==> config.mk <==
export PLATFORM = asap7
export DESIGN_NAME = fetch_unit
export DESIGN_NICKNAME = d
export VERILOG_FILES = /design/src/rtl/fetch_unit.sv
export SDC_FILE = /design/constraint.sdc
export NUM_CORES = 1
export LEC_CHECK = 0
export ABC_AREA = 0
export BUFFER_PORTS_ARGS = -buffer_cell BUFx3_ASAP7_75t_R
export CORE_MARGIN = 1.5
export CORE_UTILIZATION = 55
export CORNER = BC
export DETAILED_ROUTE_END_ITERATION = 8
export GPL_TIMING_DRIVEN = 0
export PLACE_DENSITY = 0.8
export SLEW_MARGIN = 0
export SYNTH_ARGS = -nofsm -noshare
export SYNTH_HDL_FRONTEND = slang
export SYNTH_SLANG_ARGS = --single-unit
==> constraint.sdc <==
# times in ps, capacitances in fF
create_clock -name clk -period 317 [get_ports clk]
set_input_delay 31.7 -clock clk [delete_from_list [all_inputs] [get_ports clk]]
set_output_delay 31.7 -clock clk [all_outputs]
set_load 3 [all_outputs]
==> src/rtl/fetch_unit.sv <==
// Instruction-fetch stage with IF/ID pipeline register.
// Assembles one- or two-word instructions and handles stall and redirect.
//
// state | meaning
// S_OP  | fetching an opcode word
// S_IMM | opcode held, fetching its immediate word
module fetch_unit #(
    parameter int unsigned       ADDR_W   = 32,
    parameter int unsigned       INSTR_W  = 16,
    parameter logic [ADDR_W-1:0] RESET_PC = '0,
    parameter logic [ADDR_W-1:0] PC_STEP  = ADDR_W'(1)
) (
    input  logic               clk,
    input  logic               rst_n,
    input  logic               stall,
    input  logic               redirect,
    input  logic [ADDR_W-1:0]  redirect_addr,
    output logic [ADDR_W-1:0]  imem_addr,
    input  logic [INSTR_W-1:0] imem_rdata,
    output logic               ifid_valid,
    output logic [INSTR_W-1:0] ifid_instr,
    output logic [INSTR_W-1:0] ifid_imm,
    output logic               ifid_has_imm,
    output logic [ADDR_W-1:0]  ifid_pc,
    output logic [ADDR_W-1:0]  ifid_pc_next,
    output logic [4:0]         ifid_opcode,
    output logic [2:0]         ifid_rs,
    output logic [2:0]         ifid_rd,
    output logic [3:0]         ifid_shamt
);

    typedef enum logic {
        S_OP  = 1'b0,
        S_IMM = 1'b1
    } state_t;

    state_t              state_q, state_d;
    logic [ADDR_W-1:0]   pc_q, pc_d;
    logic [ADDR_W-1:0]   pc_inc;
    logic [INSTR_W-1:0]  hold_word_q, hold_word_d;
    logic [ADDR_W-1:0]   hold_pc_q, hold_pc_d;

    logic                valid_q, valid_d;
    logic [INSTR_W-1:0]  instr_q, instr_d;
    logic [INSTR_W-1:0]  imm_q, imm_d;
    logic                has_imm_q, has_imm_d;
    logic [ADDR_W-1:0]   pkt_pc_q, pkt_pc_d;
    logic [ADDR_W-1:0]   pkt_pc_next_q, pkt_pc_next_d;

    assign pc_inc = pc_q + PC_STEP;

    always_ff @(posedge clk or negedge rst_n) begin
        if (!rst_n) begin
            state_q       <= S_OP;
            pc_q          <= RESET_PC;
            hold_word_q   <= '0;
            hold_pc_q     <= '0;
            valid_q       <= 1'b0;
            instr_q       <= '0;
            imm_q         <= '0;
            has_imm_q     <= 1'b0;
            pkt_pc_q      <= '0;
            pkt_pc_next_q <= '0;
        end else begin
            state_q       <= state_d;
            pc_q          <= pc_d;
            hold_word_q   <= hold_word_d;
            hold_pc_q     <= hold_pc_d;
            valid_q       <= valid_d;
            instr_q       <= instr_d;
            imm_q         <= imm_d;
            has_imm_q     <= has_imm_d;
            pkt_pc_q      <= pkt_pc_d;
            pkt_pc_next_q <= pkt_pc_next_d;
        end
    end

    always_comb begin
        state_d       = state_q;
        pc_d          = pc_q;
        hold_word_d   = hold_word_q;
        hold_pc_d     = hold_pc_q;
        valid_d       = valid_q;
        instr_d       = instr_q;
        imm_d         = imm_q;
        has_imm_d     = has_imm_q;
        pkt_pc_d      = pkt_pc_q;
        pkt_pc_next_d = pkt_pc_next_q;

        // Redirect overrides stall; packet payload is left stale behind valid=0.
        if (redirect) begin
            state_d     = S_OP;
            pc_d        = redirect_addr;
            hold_word_d = '0;
            hold_pc_d   = '0;
            valid_d     = 1'b0;
        end else if (!stall) begin
            pc_d = pc_inc;
            case (state_q)
                S_OP: begin
                    if (imem_rdata[0]) begin
                        hold_word_d = imem_rdata;
                        hold_pc_d   = pc_q;
                        valid_d     = 1'b0;
                        state_d     = S_IMM;
                    end else begin
                        valid_d       = 1'b1;
                        instr_d       = imem_rdata;
                        imm_d         = '0;
                        has_imm_d     = 1'b0;
                        pkt_pc_d      = pc_q;
                        pkt_pc_next_d = pc_inc;
                    end
                end
                S_IMM: begin
                    valid_d       = 1'b1;
                    instr_d       = hold_word_q;
                    imm_d         = imem_rdata;
                    has_imm_d     = 1'b1;
                    pkt_pc_d      = hold_pc_q;
                    pkt_pc_next_d = pc_inc;
                    state_d       = S_OP;
                end
                default: state_d = S_OP;
            endcase
        end
    end

    assign imem_addr    = pc_q;
    assign ifid_valid   = valid_q;
    assign ifid_instr   = instr_q;
    assign ifid_imm     = imm_q;
    assign ifid_has_imm = has_imm_q;
    assign ifid_pc      = pkt_pc_q;
    assign ifid_pc_next = pkt_pc_next_q;
    assign ifid_opcode  = instr_q[15:11];
    assign ifid_rs      = instr_q[10:8];
    assign ifid_rd      = instr_q[7:5];
    assign ifid_shamt   = instr_q[4:1];

endmodule

==> results.py <==
metrics = {
    "status": {
        "outcome": "complete, no violations",
    },
    "grt": {
        "grt_pass1_wl_mm": 5.34,
        "grt_use_total": 0.124,
        "overflow": 0,
        "grt_pass1_vias": 9604,
        "grt_max_degree": 79,
    },
    "power": {
        "ir_drop_mv": 5.80,
        "p_per_area_nw_per_um2": 13600,
        "pwr-share-comb": 0.321,
        "power.switching_mw": 0.813,
        "leakagePower_nw": 83.5,
        "swShare": 0.348,
        "p_int_mw": 1.53,
        "clockPowerShare": 0.317,
        "p_seq_frac": 0.362,
    },
    "floorplanning": {
        "die_w_um": 18.4,
        "dieHeight_um": 18.4,
        "rows": 56,
        "ioPinCount": 197,
        "die_area_um2": 338,
        "initial_core_util": 0.562,
        "fp.coreArea_um2": 232,
    },
    "worst_hold_path": {
        "hold_depth": 4,
        "min_path_type": "primary input to flop",
        "hp-start": "redirect_addr[7]",
        "min_to": "imem_addr[7]$_DFFE_PN0P_",
    },
    "clocking": {
        "cts_tree": "built",
        "cts-resized-gates": 0,
        "clk_pin_slew_worst_paths_ps": 15,
        "clk_latency_ps": 64,
        "clockRootBuffer": "BUFx4",
        "cts_made_buffers": 17,
        "clkSinkCount": 179,
        "cts_max_level": 4,
        "cts_max_path_buffers": 2,
    },
    "cells_and_area": {
        "drive_above_1_share": 0.391,
        "fin_nets": 1419,
        "syn_to_final_growth_pct": 31.7,
        "final_area_um2": 172,
        "diodes": 0,
        "nFillCells": 1184,
    },
    "drt": {
        "wl_m2_mm": 1.13,
        "route.m3.wl_mm": 1.73,
        "drc": 0,
        "ant_nets": 0,
        "wire_per_inst_um": 2.36,
        "vias": 10600,
        "viasPerCell": 7.13,
        "wl_mm": 3.53,
        "dr_wl_m4_um": 512,
        "drtIter0Drc": 327,
        "dr.pass1.iters": 4,
    },
    "synthesis": {
        "synthFlopType": "DFFASRHQNx1",
        "yosysWarnings": 1,
        "synth_seq_area_share": 0.521,
        "yosysMostFrequentCell": "DFFASRHQNx1",
        "syn_area_um2": 130,
        "syn_avg_cell_area_um2": 0.148,
        "synth_top_area_frac": 0.521,
        "synth_seq_cells": 179,
        "synth_area_leaders": "DFFASRHQNx1 52%, AO21x1 5.6%, INVx1 5.0%",
        "yosys.area.top_type": "DFFASRHQNx1",
        "synth_commonest_cells": "179 x DFFASRHQNx1, 149 x INVx1, 83 x AO21x1",
        "synth-async-reset-ratio": 1.00,
        "syn-instance-count": 882,
        "synthDistinctLibCells": 32,
    },
    "placed_design": {
        "gp_congestion": 0.597,
        "numPortBuffers": 196,
        "place_hpwl_mm": 2.56,
        "place_ws_ps": 69.1,
        "place_area_um2": 159,
    },
    "worst_setup_path": {
        "reg2reg_slack_ps": 60,
        "startpoint_type": "flop",
        "arrival_ps": 305,
        "r2r_end": "imem_addr[24]$_DFFE_PN0P_",
        "reg2regPathDepth": 6,
        "crit_fanout": 10,
        "crit_path_end_kind": "flop",
        "r2r_start": "imem_addr[2]$_DFFE_PN0P_",
        "cp_data_required_time_ps": 365,
        "worstSetupPathType": "flop to flop",
    },
    "sta": {
        "totalNegativeSetupSlack_ps": 0,
        "finalHoldViolCount": 0,
        "worst_slew_pin_slew_ps": 176,
        "relSlewSlack": 0.449,
        "rsz0062_at_grt": "no",
        "min_period_ps": 257,
        "setup_viol": 0,
        "max_clock_freq_mhz": 3890,
        "slew_violations": 0,
        "setup_ws_ps": 60.1,
        "finalCritPeriodShare": 0.810,
        "fin_skew_ps": 4.64,
    },
    "job": {
        "maxCapViolCount": 0,
    },
}
## kinds of logic after synthesis
family | synth area share
AOI/OAI and AO/OA | 0.227
buffers and inverters | 0.0997
and+or+nand+nor | 0.127
DFF | 0.521
xor gates and xnor gates | 0.0247
other | 0.000336
## worst max-delay path, cell delays in order, from the launching register on
cell         delay (ps)
DFFASRHQNx1          57
OR5x1                48
OR4x1                43
BUFx6f               24
OR4x1                33
NAND2x1              12
AO221x1              21
## final cells by class
cell class / count / area, um2 / area share
Multi-Input combinational cell: 467 / 49.4 / 0.288
Inverter: 149 / 6.52 / 0.0380
Tie cell: 179 / 7.83 / 0.0456
Tap cell: 112 / 3.27 / 0.0190
Timing Repair Buffer: 288 / 24.4 / 0.142
Clock buffer: 22 / 4.20 / 0.0245
Buffer: 86 / 6.47 / 0.0377
Clock inverter: 10 / 1.66 / 0.00969
Sequential cell: 179 / 67.9 / 0.395
## power by group through the flow
stage          sequential (mW)  combinational [mW]  clock (mW)
2_1_floorplan            0.853               0.454           0
3_3_place_gp             0.863               0.715           0
3_5_place_dp             0.862               0.724           0
4_1_cts                  0.847               0.752       0.741
5_1_grt                  0.852               0.782       0.770
6_report                 0.847               0.750       0.742
## how the worst max path moves through the flow
stage | slack [ps] | from | depth (start not counted) | end
after CTS | 65 | imem_addr[3]$_DFFE_PN0P_ | 6 | imem_addr[24]$_DFFE_PN0P_
after global placement | 68 | imem_addr[1]$_DFFE_PN0P_ | 6 | imem_addr[24]$_DFFE_PN0P_
final | 60 | imem_addr[2]$_DFFE_PN0P_ | 6 | imem_addr[24]$_DFFE_PN0P_
after detailed placement | 69 | imem_addr[1]$_DFFE_PN0P_ | 6 | imem_addr[24]$_DFFE_PN0P_
after global routing | 57 | imem_addr[3]$_DFFE_PN0P_ | 6 | imem_addr[24]$_DFFE_PN0P_
after floorplan | 88 | imem_addr[3]$_DFFE_PN0P_ | 6 | imem_addr[24]$_DFFE_PN0P_
## sequential cells by signal, summed over array words and instances (netlist names)
| name | flops |
|---|---|
| hold_pc_q | 32 |
| hold_word_q | 16 |
| ifid_has_imm | 1 |
| ifid_imm | 16 |
| ifid_instr | 16 |
| ifid_pc | 32 |
| ifid_pc_next | 32 |
| ifid_valid | 1 |
| imem_addr | 32 |
| state_q | 1 |
## metal layers
| layer | share of wire | global-route usage |
|---|---|---|
| M2 | 0.32 | 0.276 |
| M3 | 0.49 | 0.251 |
| M4 | 0.15 | 0.0474 |
| M5 | 0.043 | 0.0371 |
| M6 | 0 | 0 |
| M7 | 0 | 0 |
## layout by cell type, fill, tap and decap left out, drive strengths merged, types with 5 or more instances in the layout
cell type	synthesis	layout
AND2	34	34
AND3	24	24
AO21	83	83
AO22	7	7
AO221	6	6
AO32	31	31
AOI21	17	17
BUF	86	396
DFFASRHQN	179	179
INV	149	156
NAND2	58	58
NOR2	6	6
OA21	11	11
OA211	53	53
OAI21	16	16
OAI22	33	33
OR2	14	14
OR3	28	28
OR4	13	13
OR5	5	5
TIEHI	1	179
XNOR2	18	18
## through the flow
step	std cells	hold slack [ps]	utilization	power (mW)
final	1492	1.24	0.740	2.34
after global routing	1492	0.0161	0.740	2.40
after floorplan	1060	14.8	-	1.31
after global placement	1368	38.1	0.684	1.58
after CTS	1490	1.17	0.739	2.34
after detailed placement	1370	38.3	0.686	1.59
## repair_timing
item                                   CTS  global route
hold buffers                            88             2
setup buffers                            0             0
endpoints found under the hold margin  108             2
No activity file was read; power rests on OpenSTA's default activity.
